## src/rtl/rd_hazard_scoreboard_pkg.sv

```systemverilog
// ---------------------------------------------------------------------------
// rd_hazard_scoreboard_pkg
//   Shared hazard definitions for the in-flight register-write tracker and its
//   lookup sub-module.
//   Contents:
//     REG_ZERO   - address of the hardwired-zero register. It is never tracked
//                  and never reported as a hazard.
//     tnew_e     - Tnew/Tuse encodings, counted in cycles from the E stage:
//                  TNEW_E=0, TNEW_M=1, TNEW_W=2.
//     fwd_sel_e  - forward-select encodings at the default depth:
//                  register file, then E, M, W (entry k selects k+1).
// ---------------------------------------------------------------------------
package rd_hazard_scoreboard_pkg;

  localparam int REG_ZERO = 0;

  typedef enum logic [1:0] {
    TNEW_E = 2'd0,
    TNEW_M = 2'd1,
    TNEW_W = 2'd2
  } tnew_e;

  typedef enum logic [1:0] {
    FWD_RF = 2'd0,
    FWD_E  = 2'd1,
    FWD_M  = 2'd2,
    FWD_W  = 2'd3
  } fwd_sel_e;

endpackage

```

## src/rtl/rd_hazard_scoreboard_lookup.sv

```systemverilog
// ---------------------------------------------------------------------------
// hazard_lookup
//   Purely combinational hazard check for one D-stage source operand. It
//   compares the operand against every tracked in-flight write and gives the
//   youngest matching entry priority.
//   Ports:
//     entry_vld  [DEPTH]          valid bit per tracked entry (0 = youngest/E)
//     entry_dst  [DEPTH*ADDR_W]   flattened destination registers
//     entry_tnew [DEPTH*T_W]      flattened cycles-until-forwardable
//     src_addr   [ADDR_W]         source register read in D
//     src_tuse   [T_W]            cycles until D consumes the source
//     hazard     1                result is not ready in time; D must stall
//     fwd_sel    [SEL_W]          0 = register file, k+1 = forward from entry k
// ---------------------------------------------------------------------------
module hazard_lookup
  import rd_hazard_scoreboard_pkg::*;
#(
  parameter int DEPTH  = 3,
  parameter int ADDR_W = 5,
  parameter int T_W    = 2,
  parameter int SEL_W  = 2
) (
  input  logic [DEPTH-1:0]        entry_vld,
  input  logic [DEPTH*ADDR_W-1:0] entry_dst,
  input  logic [DEPTH*T_W-1:0]    entry_tnew,
  input  logic [ADDR_W-1:0]       src_addr,
  input  logic [T_W-1:0]          src_tuse,
  output logic                    hazard,
  output logic [SEL_W-1:0]        fwd_sel
);

  logic             hit;
  logic [SEL_W-1:0] hit_sel;
  logic [T_W-1:0]   hit_tnew;

  // The scan runs from oldest to youngest so that later (younger) matches
  // overwrite earlier ones. An older write to the same register is stale
  // whenever a younger one exists.
  always_comb begin
    hit      = 1'b0;
    hit_sel  = SEL_W'(FWD_RF);
    hit_tnew = '0;
    for (int k = DEPTH - 1; k >= 0; k--) begin
      if (entry_vld[k] && (entry_dst[k*ADDR_W +: ADDR_W] == src_addr)) begin
        hit      = 1'b1;
        hit_sel  = SEL_W'(k + 1);
        hit_tnew = entry_tnew[k*T_W +: T_W];
      end
    end
    if (src_addr == ADDR_W'(REG_ZERO)) begin
      hit = 1'b0;
    end
  end

  assign hazard = hit && (hit_tnew > src_tuse);

  // Forward only when the value already exists (tnew==0). A nonzero tnew
  // that still meets tuse is resolved by the forwarding muxes in a later stage.
  assign fwd_sel = (hit && (hit_tnew == T_W'(TNEW_E))) ? hit_sel : SEL_W'(FWD_RF);

endmodule

```

## src/rtl/rd_hazard_scoreboard.sv

```systemverilog
// ---------------------------------------------------------------------------
// rd_hazard_scoreboard
//   In-flight register-write tracker for the pipelined MIPS core. It keeps one
//   entry per post-decode stage (entry0=E ... entry[DEPTH-1]=last stage).
//   Each entry holds valid, destination and cycles-until-result (Tnew). Every
//   cycle the D-stage rs/rt are looked up against all entries. From that the
//   block produces a stall request and per-source forward selects.
//   Optional feature macro: HAZARD_STATS_EN adds a saturating stall-cycle
//   counter on port stall_count. Without it, the port and its logic are absent.
//   Ports:
//     clk          1       rising-edge clock
//     reset        1       asynchronous, active-high; empties all entries
//     issue_valid  1       a real instruction occupies D
//     issue_we     1       D instruction writes issue_rd
//     issue_rd     ADDR_W  D instruction destination
//     issue_tnew   T_W     cycles after entering E until result is forwardable
//     rs_addr/rs_tuse      D source 1 and its consume time
//     rt_addr/rt_tuse      D source 2 and its consume time
//     flush        1       kill every tracked entry at the next edge
//     stall        1       hold PC and D, insert a bubble into E
//     rs_fwd_sel   SEL_W   0=register file, k+1=forward from entry k
//     rt_fwd_sel   SEL_W   same, for rt
//     stall_count  32      (HAZARD_STATS_EN only) stall cycles seen
// ---------------------------------------------------------------------------
module rd_hazard_scoreboard
  import rd_hazard_scoreboard_pkg::*;
#(
  parameter int DEPTH  = 3,
  parameter int ADDR_W = 5,
  parameter int T_W    = 2,
  parameter int SEL_W  = 2
) (
  input  logic              clk,
  input  logic              reset,
  input  logic              issue_valid,
  input  logic              issue_we,
  input  logic [ADDR_W-1:0] issue_rd,
  input  logic [T_W-1:0]    issue_tnew,
  input  logic [ADDR_W-1:0] rs_addr,
  input  logic [T_W-1:0]    rs_tuse,
  input  logic [ADDR_W-1:0] rt_addr,
  input  logic [T_W-1:0]    rt_tuse,
  input  logic              flush,
  output logic              stall,
  output logic [SEL_W-1:0]  rs_fwd_sel,
  output logic [SEL_W-1:0]  rt_fwd_sel
`ifdef HAZARD_STATS_EN
  ,
  output logic [31:0]       stall_count
`endif
);

  // Tnew counts down as an entry advances and bottoms out at "ready now".
  function automatic logic [T_W-1:0] dec_sat(input logic [T_W-1:0] t);
    return (t == '0) ? t : t - 1'b1;
  endfunction

`ifdef HAZARD_STATS_EN
  function automatic logic [31:0] inc_sat(input logic [31:0] c);
    return (c == 32'hFFFF_FFFF) ? c : c + 32'd1;
  endfunction
`endif

  logic [DEPTH-1:0]        entry_vld;
  logic [DEPTH*ADDR_W-1:0] entry_dst;
  logic [DEPTH*T_W-1:0]    entry_tnew;

  logic hazard_rs;
  logic hazard_rt;
  logic alloc;

  // ---- D stage: combinational lookup ----
  hazard_lookup #(
    .DEPTH (DEPTH),
    .ADDR_W(ADDR_W),
    .T_W   (T_W),
    .SEL_W (SEL_W)
  ) u_lookup_rs (
    .entry_vld (entry_vld),
    .entry_dst (entry_dst),
    .entry_tnew(entry_tnew),
    .src_addr  (rs_addr),
    .src_tuse  (rs_tuse),
    .hazard    (hazard_rs),
    .fwd_sel   (rs_fwd_sel)
  );

  hazard_lookup #(
    .DEPTH (DEPTH),
    .ADDR_W(ADDR_W),
    .T_W   (T_W),
    .SEL_W (SEL_W)
  ) u_lookup_rt (
    .entry_vld (entry_vld),
    .entry_dst (entry_dst),
    .entry_tnew(entry_tnew),
    .src_addr  (rt_addr),
    .src_tuse  (rt_tuse),
    .hazard    (hazard_rt),
    .fwd_sel   (rt_fwd_sel)
  );

  assign stall = issue_valid & (hazard_rs | hazard_rt);

  // A stalled instruction stays in D, so E receives a bubble. Writes to the
  // zero register never need tracking.
  assign alloc = issue_valid & ~stall & issue_we & (issue_rd != ADDR_W'(REG_ZERO));

  // ---- D -> E ... -> retire: entry shift register (control) ----
  // Downstream stages never stall, so entries advance on every edge. The
  // last one simply falls off.
  always_ff @(posedge clk or posedge reset) begin
    if (reset) begin
      entry_vld <= '0;
    end else if (flush) begin
      entry_vld <= '0;
    end else begin
      entry_vld[0] <= alloc;
      for (int k = 1; k < DEPTH; k++) begin
        entry_vld[k] <= entry_vld[k-1];
      end
    end
  end

  // ---- D -> E ... -> retire: entry shift register (data) ----
  // Payload is qualified by entry_vld and needs no reset.
  always_ff @(posedge clk) begin
    entry_dst[ADDR_W-1:0] <= issue_rd;
    entry_tnew[T_W-1:0]   <= issue_tnew;
    for (int k = 1; k < DEPTH; k++) begin
      entry_dst[k*ADDR_W +: ADDR_W] <= entry_dst[(k-1)*ADDR_W +: ADDR_W];
      entry_tnew[k*T_W +: T_W]      <= dec_sat(entry_tnew[(k-1)*T_W +: T_W]);
    end
  end

`ifdef HAZARD_STATS_EN
  // Stall cycles that coincide with a flush are not counted.
  always_ff @(posedge clk or posedge reset) begin
    if (reset) begin
      stall_count <= '0;
    end else if (stall && !flush) begin
      stall_count <= inc_sat(stall_count);
    end
  end
`endif

endmodule

```

## config.mk

```make
export PLATFORM = ihp-sg13g2
export DESIGN_NAME = rd_hazard_scoreboard
export DESIGN_NICKNAME = d
export VERILOG_FILES = /design/src/rtl/rd_hazard_scoreboard_pkg.sv /design/src/rtl/rd_hazard_scoreboard_lookup.sv /design/src/rtl/rd_hazard_scoreboard.sv
export SDC_FILE = /design/constraint.sdc
export NUM_CORES = 1
export LEC_CHECK = 0
export ABC_AREA = 1
export BUFFER_PORTS_ARGS = -buffer_cell sg13g2_buf_2
export CAP_MARGIN = 40
export CORE_MARGIN = 30
export CORE_UTILIZATION = 30
export DETAILED_ROUTE_END_ITERATION = 8
export SLEW_MARGIN = 20
export SYNTH_ARGS = -nofsm -noshare
export SYNTH_HDL_FRONTEND = slang
export SYNTH_HIERARCHICAL = 1
export SYNTH_SLANG_ARGS = --single-unit
```

## constraint.sdc

```tcl
create_clock -name clk -period 1.4 [get_ports clk]
set_input_delay 0 -clock clk [delete_from_list [all_inputs] [get_ports clk]]
set_output_delay 0 -clock clk [all_outputs]
set_load 0.01 [all_outputs]
```

==> results of run 1 <==
-- how the worst min path moves through the flow --
stage | from | end | slack (ns) | cells past startpoint
finish | issue_valid | entry_vld[0] | 0.03 | 5
global route | issue_valid | entry_vld[0] | 0.02 | 5
CTS | issue_valid | entry_vld[0] | 0.01 | 5
detailed placement | issue_tnew[0] | entry_tnew[0] | 0.09 | 1
global placement | issue_tnew[1] | entry_tnew[1] | 0.09 | 1
floorplan | issue_rd[0] | entry_dst[0] | 0.03 | 0
-- layer usage --
layer / part of all wire, % / routed length, um
Metal5: 0 / 0
Metal3: 42 / 2530
Metal2: 56 / 3400
Metal4: 2.5 / 149
-- power by group --
part           switching, mW  internal (mW)  total [mW]
Sequential            0.0185          0.946       0.964
Clock                  0.144          0.132       0.276
Combinational         0.0782         0.0853       0.164
Total                  0.241           1.16        1.40
-- critical path: stages, from the launching register on --
cell and delay (ns):
dfrbpq_2 0.20, nand2b_1 0.09, nand2_2 0.06, nor2_2 0.06
nand3b_1 0.18, inv_2 0.12, nand2b_1 0.10, nand2_2 0.06
nor2b_2 0.04, nor2_2 0.06, nor2_2 0.04, nor2_2 0.07
buf_1 0.08, nand3_1 0.07, nor2_1 0.06
-- cell usage after synthesis, types with 5 or more instances --
| cell | number | share of area (%) |
|---|---|---|
| nand2_1 | 46 | 12 |
| nand2_2 | 10 | 4.0 |
| nor2_1 | 34 | 9.0 |
| nor2_2 | 6 | 2.4 |
| nor2b_1 | 13 | 4.3 |
| dfrbpq_1 | 24 | 43 |
| inv_2 | 5 | 1.3 |
| xor2_1 | 10 | 5.3 |
| nand3_1 | 11 | 3.6 |
| nand2b_1 | 13 | 4.3 |
| inv_1 | 21 | 4.2 |
-- layout make-up --
class	instances	area (um^2)	share of cell area [%]
inverters	26	156	4.26
multi-input cells	159	1540	41.9
clock buffers	5	72.6	1.98
tie cells	21	152	4.16
flip-flops and latches	24	1190	32.5
repair buffers	55	557	15.2
-- through the flow --
| stage | hold WS (ns) | TNS, ns | power (mW) |
|---|---|---|---|
| finish | 0.0310 | -0.000838 | 1.40 |
| global route | 0.0193 | -0.415 | 1.46 |
| CTS | 0.0117 | 0 | 1.40 |
| detailed placement | 0.0914 | 0 | 1.10 |
| global placement | 0.0915 | 0 | 1.10 |
| floorplan | 0.0322 | 0 | 1.04 |
-- what timing repair did --
item,in CTS,in global routing
setup endpoints to repair,1,6
hold buffers,9,0
pin swaps,1,16
setup buffers,10,6
hold endpoints to repair,10,0
resized for setup,5,39
-- sequential cells by signal (all words and copies together) (netlist names) --
signal,count
entry_tnew,6
entry_vld,3
entry_dst,15
-- logic make-up (layout without fill, tap and decap cells) --
| logic type | after synthesis | in the layout |
|---|---|---|
| buffers and inverters | 26 | 86 |
| AO/OA/AOI/OAI | 8 | 8 |
| flip-flops | 24 | 24 |
| XOR/XNOR | 10 | 10 |
| AND/OR/NAND/NOR | 141 | 141 |
| other | 1 | 21 |
==> impl_results.md, run 1 <==
* Initial antenna violation count at 0
* Proportion of layout cells with a drive suffix above 1 at ~36%
* Distinct cells, synth at 18
* Rows at 25
* Post-layout minimum cycle time at 1.40 ns
* Status: finished, violations left
* Sequential fraction of the synthesis area at around 43%
* WP data arrival at 1.47 ns
* Area Growth Syn to Fin at 34.0%
* Worst-Margin Slew at 0.240 ns
* Vias per cell at 5.00
* GRT Metal4 Usage at 0%
* Max Root-Sink Buffers at 2
* Static Leak at between 300 and 400 nW
* Hold Fails Final Rpt at 0
* Clock root buffer: buf_4
* CTS tree: done
* Core footprint at 0.00898 mm^2
* Nets@finish at 318
* R2r setup slk at -0.0008 ns
* Reg2reg start: entry_dst[0]
* CP max FO at 6
* IO Pins at 31
* Worst skew pair latency at between 0.15 and 0.2 ns
* Taps Inserted at 0
* Routed WL at 6080 um
* Crit end category: register
* Final instance area at between 0.003 and 0.004 mm^2
* Fmax at 0.714 GHz
* Max-fanout violation count at 0
* Via count at between 1000 and 1500
* Inst Count DP at between 200 and 300
* # DRC at 0
* #FFs+latches synth at 24
* Most used DFF post-synth: dfrbpq_1
* Htree depth at 2
* Most used routing layer: Metal2
* Crit. Startpoint: entry_dst[0]
* Instance count of the mapped netlist at 210
* Tcrit/Tclk final at 100%
* ANT cells at 0
* DP HPWL at roughly 4700 um
* Critical Path Sink: entry_vld[0]
* Syn Std Cell Area at roughly 0.0027 mm^2
* Final worst slack at -0.000838 ns
* TritonCTS buffer count at 5
* Most frequent cells in the layout: 36 x nand2_1, 30 x buf_2, 21 x tiehi
* Max-slew violations at 0
* Clock sinks at 24
* Compound-gate portion of the synthesized area at roughly 3.1%
* Core Util, Final at 40.8%
* Total track usage at 3.29%
* Max-cap violations at 0
* DP Area at roughly 0.0032 mm^2
* GR Layer Usage Metal3 at approximately 5.2%
* Power per standard cell area at 383 mW/mm^2
* Simple-gate portion of the synthesized area at ~43%
* Peak supply drop at a little under 0.003 V
* R2R Path End: entry_vld[0]
* Worst Path Required at 1.47 ns
* Starting DRT DRC Count at between 60 and 70
* Final clock skew at approximately 0.0081 ns
* Drt wl/cell at approximately 21 um
* Height of the chip at around 160 um
* Startpoint type of the worst setup path: register
* Starting Density at between 30 and 40%
* Die area at approximately 0.024 mm^2
* Max-slew headroom at between 90% and 100%
* First-pass GRT wire length at just under 9000 um
* Multiplexer area fraction after synthesis at 0%
* Global placement routability congestion at 0.497
* Global route total overflow at 0
* Setup CP Type: register to register
* Worst-path clk slew at 0.04 ns
* Port bufs at 30
* Antenna viol nets, final at 0
* Fin cells at a little under 300
* Setup violations, final at 1
* HP Class: input pin to register
* Largest net degree at the start of global routing at 7
* Reg2reg path depth at 14
* Pre-antenna DRT Iters at 4
* Failing checks: negative setup slack
* Vias in the first global route at approximately 1400
* Setup slack at placement at between 0.04 and 0.05 ns
* FILL cells at 598
* RSZ-0062 raised after global routing: true
* YS warnings at 5
* Commonest non-fill, non-tap cell in the layout: nand2_1
* Xor/xnor share of the synthesized area at under 10%
* Syn_area_per_cell at 13.0 um^2
* Largest family of logic cells by synthesized area: simple AND/OR/NAND/NOR gates
* Metal2 GRT Util at 8.37%
* Die width at roughly 160 um
(Power assumes the default switching activity.)
==> run 2: changes to the inputs <==
- ABC_AREA: 1 -> 0
==> run 2 against run 1 <==
The flow still finishes with violations (negative setup slack); area after synthesis decreased by 9.1%; setup slack worse by 0.18 ns; sequential share of layout area increased by 3.4 points; register-to-register slack gained 0.04 ns; final cell count decreased by 24%; wire length shrank 14%; critical endpoint is now stall; highest routed layer is now Metal5.
==> impl_results.md, run 2 <==
* Status: finished, violations left (unchanged)
* Failing checks: negative setup slack (unchanged)
* Setup CP Type: register to output pin (was register to register)
* Max-slew violations at 0 (unchanged)
* Worst skew pair latency at 0.20 ns (was 0.19 ns)
* Clock share of power at 20.0% (was 19.7%)
* Total track usage at 3.17% (was 3.29%)
* Metal4 WL post-DR at 96 um (was 149 um)
* Distinct cells, synth at 21 (was 18)
* DP HPWL at 4230 um (was 4710 um)
* Initial antenna violation count at 0 (unchanged)
* FILL cells at 534 (was 598)
* Core footprint at 0.00823 mm^2 (was 0.00898 mm^2)
* ANT cells at 0 (unchanged)
* Height of the chip at 151 um (was 156 um)
* Largest net degree at the start of global routing at 8 (was 7)
* Area of the multi-input gates at 0.00128 mm^2 (was 0.00154 mm^2)
* CP max stage delay at 0.19 ns (was 0.20 ns)
* Commonest cells in the netlist: 24 x dfrbpq_1, 24 x xor2_1, 9 x nor2b_1 (was 46 x nand2_1, 34 x nor2_1, 24 x dfrbpq_1)
* Ranking of synthesized cells by area: dfrbpq_1 47%, xor2_1 14%, nor4_2 6.1% (was dfrbpq_1 43%, nand2_1 12%, nor2_1 9.0%)
* Slowest stage cell on the critical path: dfrbpq_2 (unchanged)
* Global placement routability congestion at 0.505 (was 0.497)
* Register area at 0.00119 mm^2 (about the same)
* Clock root buffer: buf_4 (unchanged)
* Most used DFF post-synth: dfrbpq_1 (unchanged)
* Max-slew headroom at 92.8% (was 90.4%)
* Nets@finish at 247 (was 318)
* Fmax at 0.634 GHz (was 0.714 GHz)
* Max-fanout violation count at 0 (unchanged)
* Static Leak at 320 nW (was 346 nW)
* Max-cap violations at 0 (unchanged)
* CP max FO at 3 (was 6)
* Synth area leader: dfrbpq_1 (unchanged)
* Final clock skew at 0.0104 ns (was 0.00812 ns)
* Antenna viol nets, final at 0 (unchanged)
* Routed WL at 5250 um (was 6080 um)
* WP data arrival at 1.58 ns (was 1.47 ns)
* Sequential fraction of the synthesis area at 47.3% (was 43.0%)
* Hold Fails Final Rpt at 0 (unchanged)
* Max reg flops at 15 (unchanged)
* Post-layout minimum cycle time at 1.58 ns (was 1.40 ns)
* Setup TNS at -0.674 ns (was -0.000838 ns)
* Int Pwr at 1.15 mW (was 1.16 mW)
* Setup violations, final at 5 (was 1)
* DP Area at 0.00296 mm^2 (was 0.00315 mm^2)
* Worst-Margin Slew at 0.182 ns (was 0.240 ns)
* Crit end category: output pin (was register)
* First-pass GRT wire length at 7700 um (was 8740 um)
* Setup slack at placement at 0.0170 ns (was 0.0405 ns)
* Worst Path Required at 1.40 ns (was 1.47 ns)
* Switching share of power at 16.7% (was 17.2%)
* Startpoint type of the worst setup path: register (unchanged)
* YS warnings at 5 (unchanged)
* Global route total overflow at 0 (unchanged)
* Vias in the first global route at 1143 (was 1356)
* Power per standard cell area at 418 mW/mm^2 (was 383 mW/mm^2)
* Tcrit/Tclk final at 113% (was 100%)
* Via count at 1166 (was 1450)
* IO Pins at 31 (unchanged)
* Metal2 wire length at 3040 um (was 3400 um)
* Hold WS at 0.0530 ns (was 0.0310 ns)
* Max Root-Sink Buffers at 2 (unchanged)
* Drt wl/cell at 24.0 um (was 21.0 um)
* Biggest regs: entry_dst (15), entry_tnew (6), entry_vld (3) (unchanged)
* NetSw at 231 uW (was 241 uW)
* Starting Density at 30.2% (was 30.5%)
* Reg with most FFs: entry_dst (unchanged)
* Instance count of the mapped netlist at 136 (was 210)
* RSZ-0062 raised after global routing: true (unchanged)
* Worst-path clk slew at 0.05 ns (was 0.04 ns)
* HP Class: input pin to async pin (was input pin to register)
* Combinational fraction of design power at 10.4% (was 11.7%)
* Commonest non-fill, non-tap cell in the layout: buf_2 (was nand2_1)
* Total power at 1.38 mW (was 1.40 mW)
* Area Growth Syn to Fin at 33.0% (was 34.0%)
* Peak supply drop at 0.00409 V (was 0.00292 V)
* Taps Inserted at 0 (unchanged)
* Final worst slack at -0.178 ns (was -0.000838 ns)
* Most frequent cells in the layout: 32 x buf_2, 24 x xor2_1, 21 x tiehi (was 36 x nand2_1, 30 x buf_2, 21 x tiehi)
* WL Metal3 at 2110 um (was 2530 um)
* TritonCTS buffer count at 5 (unchanged)
* Syn_area_per_cell at 18.3 um^2 (was 13.0 um^2)
* CTS tree: done (unchanged)
* Starting DRT DRC Count at 49 (was 63)
* Syn Std Cell Area at 0.00249 mm^2 (was 0.00274 mm^2)
* Sequential share of power at 69.6% (was 68.7%)
* Die width at 151 um (was 156 um)
* Crit-path cells: buf_2 -> xor2_1 -> nor4_2 -> nand4_1 -> o21ai_1 -> a22oi_1 -> nor4_2 -> o21ai_1 -> inv_1 -> buf_2 (was nand2b_1 -> nand2_2 -> nor2_2 -> nand3b_1 -> inv_2 -> nand2b_1 -> nand2_2 -> nor2b_2 -> nor2_2 -> nor2_2 -> nor2_2 -> buf_1 -> nand3_1 -> nor2_1)
* Htree depth at 2 (unchanged)
* #FFs+latches synth at 24 (unchanged)
* Rows at 24 (was 25)
* Vias per cell at 5.32 (was 5.00)
* # DRC at 0 (unchanged)
* Proportion of layout cells with a drive suffix above 1 at 25.1% (was 36.2%)
* Area share of the largest cell type after synthesis at 47.3% (was 43.0%)
* Die area at 0.0228 mm^2 (was 0.0242 mm^2)
* Pre-antenna DRT Iters at 4 (unchanged)
* Port bufs at 30 (unchanged)
* Clock sinks at 24 (unchanged)
* Final instance area at 0.00331 mm^2 (was 0.00367 mm^2)
## run 2: metal layers
| layer | share of wire [%] | vias up | track usage, % |
|---|---|---|---|
| Metal1 | - | 646 | - |
| Metal2 | 58 | 490 | 8.47 |
| Metal3 | 40 | 28 | 4.66 |
| Metal4 | 1.8 | 2 | 0 |
| Metal5 | 0.038 | - | 0 |
## run 2: what timing repair did
| item | in CTS | in global routing |
|---|---|---|
| hold buffers | 10 | 0 |
| cloned | 0 | 0 |
| endpoints found under the hold margin | 10 | 0 |
| resized for setup | 5 | 5 |
| endpoints found under the setup margin | 6 | 6 |
| pin swaps | 16 | 13 |
| setup buffers | 6 | 6 |
## run 2: final timing paths
path	start	to	slack, ns	cells past startpoint
worst max register to register	entry_dst[4]	entry_vld[0]	0.04	8
min in group clk	rs_tuse[1]	entry_vld[0]	0.17	5
max in group asynchronous	reset	entry_vld[0]	1.33	2
worst min register to register	entry_dst[7]	entry_dst[12]	0.23	0
worst max-delay path	entry_dst[12]	stall	-0.18	10
worst min-delay path	reset	entry_vld[2]	0.05	2
## run 2: final cells by class
type	instances	share of cell area [%]
Sequential cell	24	35.9
Clock buffer	5	2.19
Inverter	8	1.32
Timing Repair Buffer	58	17.2
Tie cell	21	4.61
Multi-Input combinational cell	103	38.8
## run 2: worst max-delay path, delay by kind of cell (launching register included)
kind                   cells  cell delay [ns]
AO/OA/AOI/OAI              3             0.39
XOR/XNOR                   1             0.11
buffers and inverters      3             0.20
flip-flops                 1             0.19
AND/OR/NAND/NOR            3             0.49
## run 2: logic make-up (layout without fill, tap and decap cells)
kind of cell    count (synthesis)  in the layout  share of synthesized area, %
compound gates                 23             23                          9.55
xor+xnor                       30             30                          17.5
buf+inv                         8             71                          1.75
flops                          24             24                          47.3
other cells                     1             21                         0.292
simple gates                   50             50                          23.6
## run 2: power by group through the flow
stage	combinational (mW)	clock, mW	sequential, mW
detailed placement	0.121	0	0.971
finish	0.144	0.277	0.963
global placement	0.120	0	0.970
floorplan	0.0745	0	0.963
CTS	0.141	0.284	0.963
global route	0.156	0.307	0.966
## run 2: through the flow
stage / util (%) / instances
finish: 40.2 / 219
CTS: 39.6 / 215
global placement: 36.0 / 194
detailed placement: 36.0 / 194
floorplan: - / 156
global route: 40.2 / 219
==> run 3: changes to the inputs <==
- CELL_PAD_IN_SITES_DETAIL_PLACEMENT: not set -> 0
- CELL_PAD_IN_SITES_GLOBAL_PLACEMENT: not set -> 2
- PLACE_DENSITY_LB_ADDON: not set -> 0.1
==> run 3 against run 2 <==
The flow still finishes with violations (negative setup slack); combinational power hardly changed; via count down 1.6%; count of clock-buffer cells in the layout unchanged; register-to-register slack worse by 0.08 ns; sequential power about the same; flip-flop and latch count did not move; first-iteration DRC count increased by 57%; final cell count stayed put; critical path depth did not move; critical path type unchanged; largest cell class unchanged.
==> impl_results.md, run 3 (synthesis results as in run 2) <==
* Post-layout minimum cycle time at 1.62 ns (was 1.58 ns)
* Total track usage at 3.47% (was 3.17%)
* Most used routing layer: Metal2 (unchanged)
* Area of the multi-input gates at 0.00129 mm^2 (was 0.00128 mm^2)
* Reg with most FFs: entry_dst (unchanged)
* R2R Path End: entry_vld[0] (unchanged)
* Routed WL at 5520 um (was 5250 um)
* Vias per cell at 5.24 (was 5.32)
* Htree depth at 2 (unchanged)
* Starting DRT DRC Count at 77 (was 49)
* RSZ-0062 raised after global routing: true (unchanged)
* Max-cap violations at 0 (unchanged)
* Final clock skew at 0.00777 ns (was 0.0104 ns)
* Setup slack at placement at -0.00174 ns (was 0.0170 ns)
* Reg2reg start: entry_dst[12] (was entry_dst[4])
* DP HPWL at 4520 um (was 4230 um)
* Fmax at 0.618 GHz (was 0.634 GHz)
* CTS tree: done (unchanged)
* Initial antenna violation count at 0 (unchanged)
* Metal2 GRT Util at 8.41% (was 8.47%)
* CP max stage delay at 0.20 ns (was 0.19 ns)
* Nets@finish at 247 (unchanged)
* TritonCTS buffer count at 5 (unchanged)
* Crit-path cells: buf_2 -> xor2_1 -> nor4_2 -> nand4_1 -> o21ai_1 -> a22oi_1 -> nor4_2 -> o21ai_1 -> inv_1 -> buf_2 (unchanged)
* Worst Path Required at 1.40 ns (about the same)
* Core footprint at 0.00823 mm^2 (unchanged)
* Crit end category: output pin (unchanged)
* GR Layer Usage Metal3 at 5.78% (was 4.66%)
* Clock root buffer: buf_4 (unchanged)
* WP data arrival at 1.62 ns (was 1.58 ns)
* Vias in the first global route at 1277 (was 1143)
* Inst Count DP at 198 (was 194)
* Via count at 1147 (was 1166)
* Height of the chip at 151 um (unchanged)
* Status: finished, violations left (unchanged)
* WL Metal3 at 2440 um (was 2110 um)
* Failing checks: negative setup slack (unchanged)
* DP Area at 0.00299 mm^2 (was 0.00296 mm^2)
* Setup CP Type: register to output pin (unchanged)
* WP buf/inv at 3 (unchanged)
* Metal4 WL post-DR at 34 um (was 96 um)
* Taps Inserted at 0 (unchanged)
* Final worst slack at -0.219 ns (was -0.178 ns)
* Max Root-Sink Buffers at 2 (unchanged)
* Static Leak at 321 nW (was 320 nW)
* Peak supply drop at 0.00379 V (was 0.00409 V)
* Proportion of layout cells with a drive suffix above 1 at 24.7% (was 25.1%)
* Setup violations, final at 6 (was 5)
* Delay-heaviest family, CP: simple AND/OR/NAND/NOR gates (unchanged)
* Commonest non-fill, non-tap cell in the layout: buf_2 (unchanged)
* Tcrit/Tclk final at 116% (was 113%)
* Drt wl/cell at 25.2 um (was 24.0 um)
* Metal2 wire length at 3050 um (was 3040 um)
* Max reg flops at 15 (unchanged)
* Global route total overflow at 0 (unchanged)
* Startpoint type of the worst setup path: register (unchanged)
* Die width at 151 um (unchanged)
* IO Pins at 31 (unchanged)
* Area Growth Syn to Fin at 33.1% (was 33.0%)
* Fin cells at 219 (unchanged)
* Register area at 0.00118 mm^2 (was 0.00119 mm^2)
* Worst-path clk slew at 0.05 ns (about the same)
* Final instance area at 0.00331 mm^2 (about the same)
* FILL cells at 526 (was 534)
* Global placement routability congestion at 0.504 (was 0.505)
* # DRC at 0 (unchanged)
* Hold Fails Final Rpt at 0 (unchanged)
* HP Class: input pin to async pin (unchanged)
* Biggest regs: entry_dst (15), entry_tnew (6), entry_vld (3) (unchanged)
* Port bufs at 30 (unchanged)
* Worst-Margin Slew at 0.203 ns (was 0.182 ns)
* Die area at 0.0228 mm^2 (unchanged)
* Largest net degree at the start of global routing at 8 (unchanged)
* Slowest stage cell on the critical path: dfrbpq_2 (unchanged)
* Max-fanout violation count at 0 (unchanged)
* Most frequent cells in the layout: 32 x buf_2, 24 x xor2_1, 21 x tiehi (unchanged)
* Max-slew violations at 0 (unchanged)
* GRT Metal4 Usage at 0% (unchanged)
* Starting Density at 30.2% (unchanged)
* CP max FO at 3 (unchanged)
* Rows at 24 (unchanged)
* Reg2reg path depth at 9 (was 8)
* Worst skew pair latency at 0.20 ns (about the same)
* ANT cells at 0 (unchanged)
* Antenna viol nets, final at 0 (unchanged)
* Clock sinks at 24 (unchanged)
* Max-slew headroom at 91.9% (was 92.8%)
* Power per standard cell area at 420 mW/mm^2 (was 418 mW/mm^2)
* Pre-antenna DRT Iters at 4 (unchanged)
* R2r setup slk at -0.04 ns (was 0.04 ns)
* First-pass GRT wire length at 8310 um (was 7700 um)
## run 3: changes by cell type in the layout (fill, tap and decap cells not counted)
cell,before,now
dfrbpq_1,18,20
nand2b_1,4,3
dfrbpq_2,6,4
nand2b_2,0,1
## run 3: layer usage
metal	up-vias	part of all wire, %
Metal1	648	-
Metal2	487	55
Metal3	12	44
Metal4	0	0.62
Metal5	-	0
## run 3: metrics by stage
step	hold WS (ns)	utilization [%]	power [mW]	setup TNS (ns)
6_report	0.0419	40.2	1.39	-0.764
5_1_grt	0.0361	40.2	1.44	-1.48
4_1_cts	0.0374	39.9	1.40	-0.845
3_5_place_dp	0.0919	36.4	1.10	-0.00174
3_3_place_gp	0.0910	36.4	1.09	-0.0251
2_1_floorplan	0.0322	-	1.04	0
## run 3: layout make-up
cell class	count	area share (%)
timing repair buffer	58	17.2
tie	21	4.60
clock buffer	5	2.19
inverter	8	1.32
multi-input combinational	103	39.0
sequential	24	35.7
## run 3: how the worst max path moves through the flow
stage             startpoint            to  slack, ns  cells after the start
3_5_place_dp   entry_dst[13]         stall     -0.002                      9
2_1_floorplan  entry_dst[13]  entry_vld[0]       0.17                      7
3_3_place_gp   entry_dst[13]         stall      -0.02                     10
6_report       entry_dst[12]         stall      -0.22                     10
5_1_grt        entry_dst[12]         stall      -0.34                     10
4_1_cts        entry_dst[12]         stall      -0.21                     10
## run 3: repair_timing
action                                  4_1_cts  5_1_grt
endpoints found under the setup margin        6        6
setup buffers                                 5        1
hold endpoints to repair                     10        0
gates resized for setup                       4        5
hold buffers                                 10        0
cloned                                        0        0
pin swaps                                    11        9
## run 3: power breakdown
part | switching (mW) | internal (mW) | total (mW)
Combinational | 0.0682 | 0.0769 | 0.145
Sequential | 0.0196 | 0.943 | 0.962
Clock | 0.152 | 0.132 | 0.284
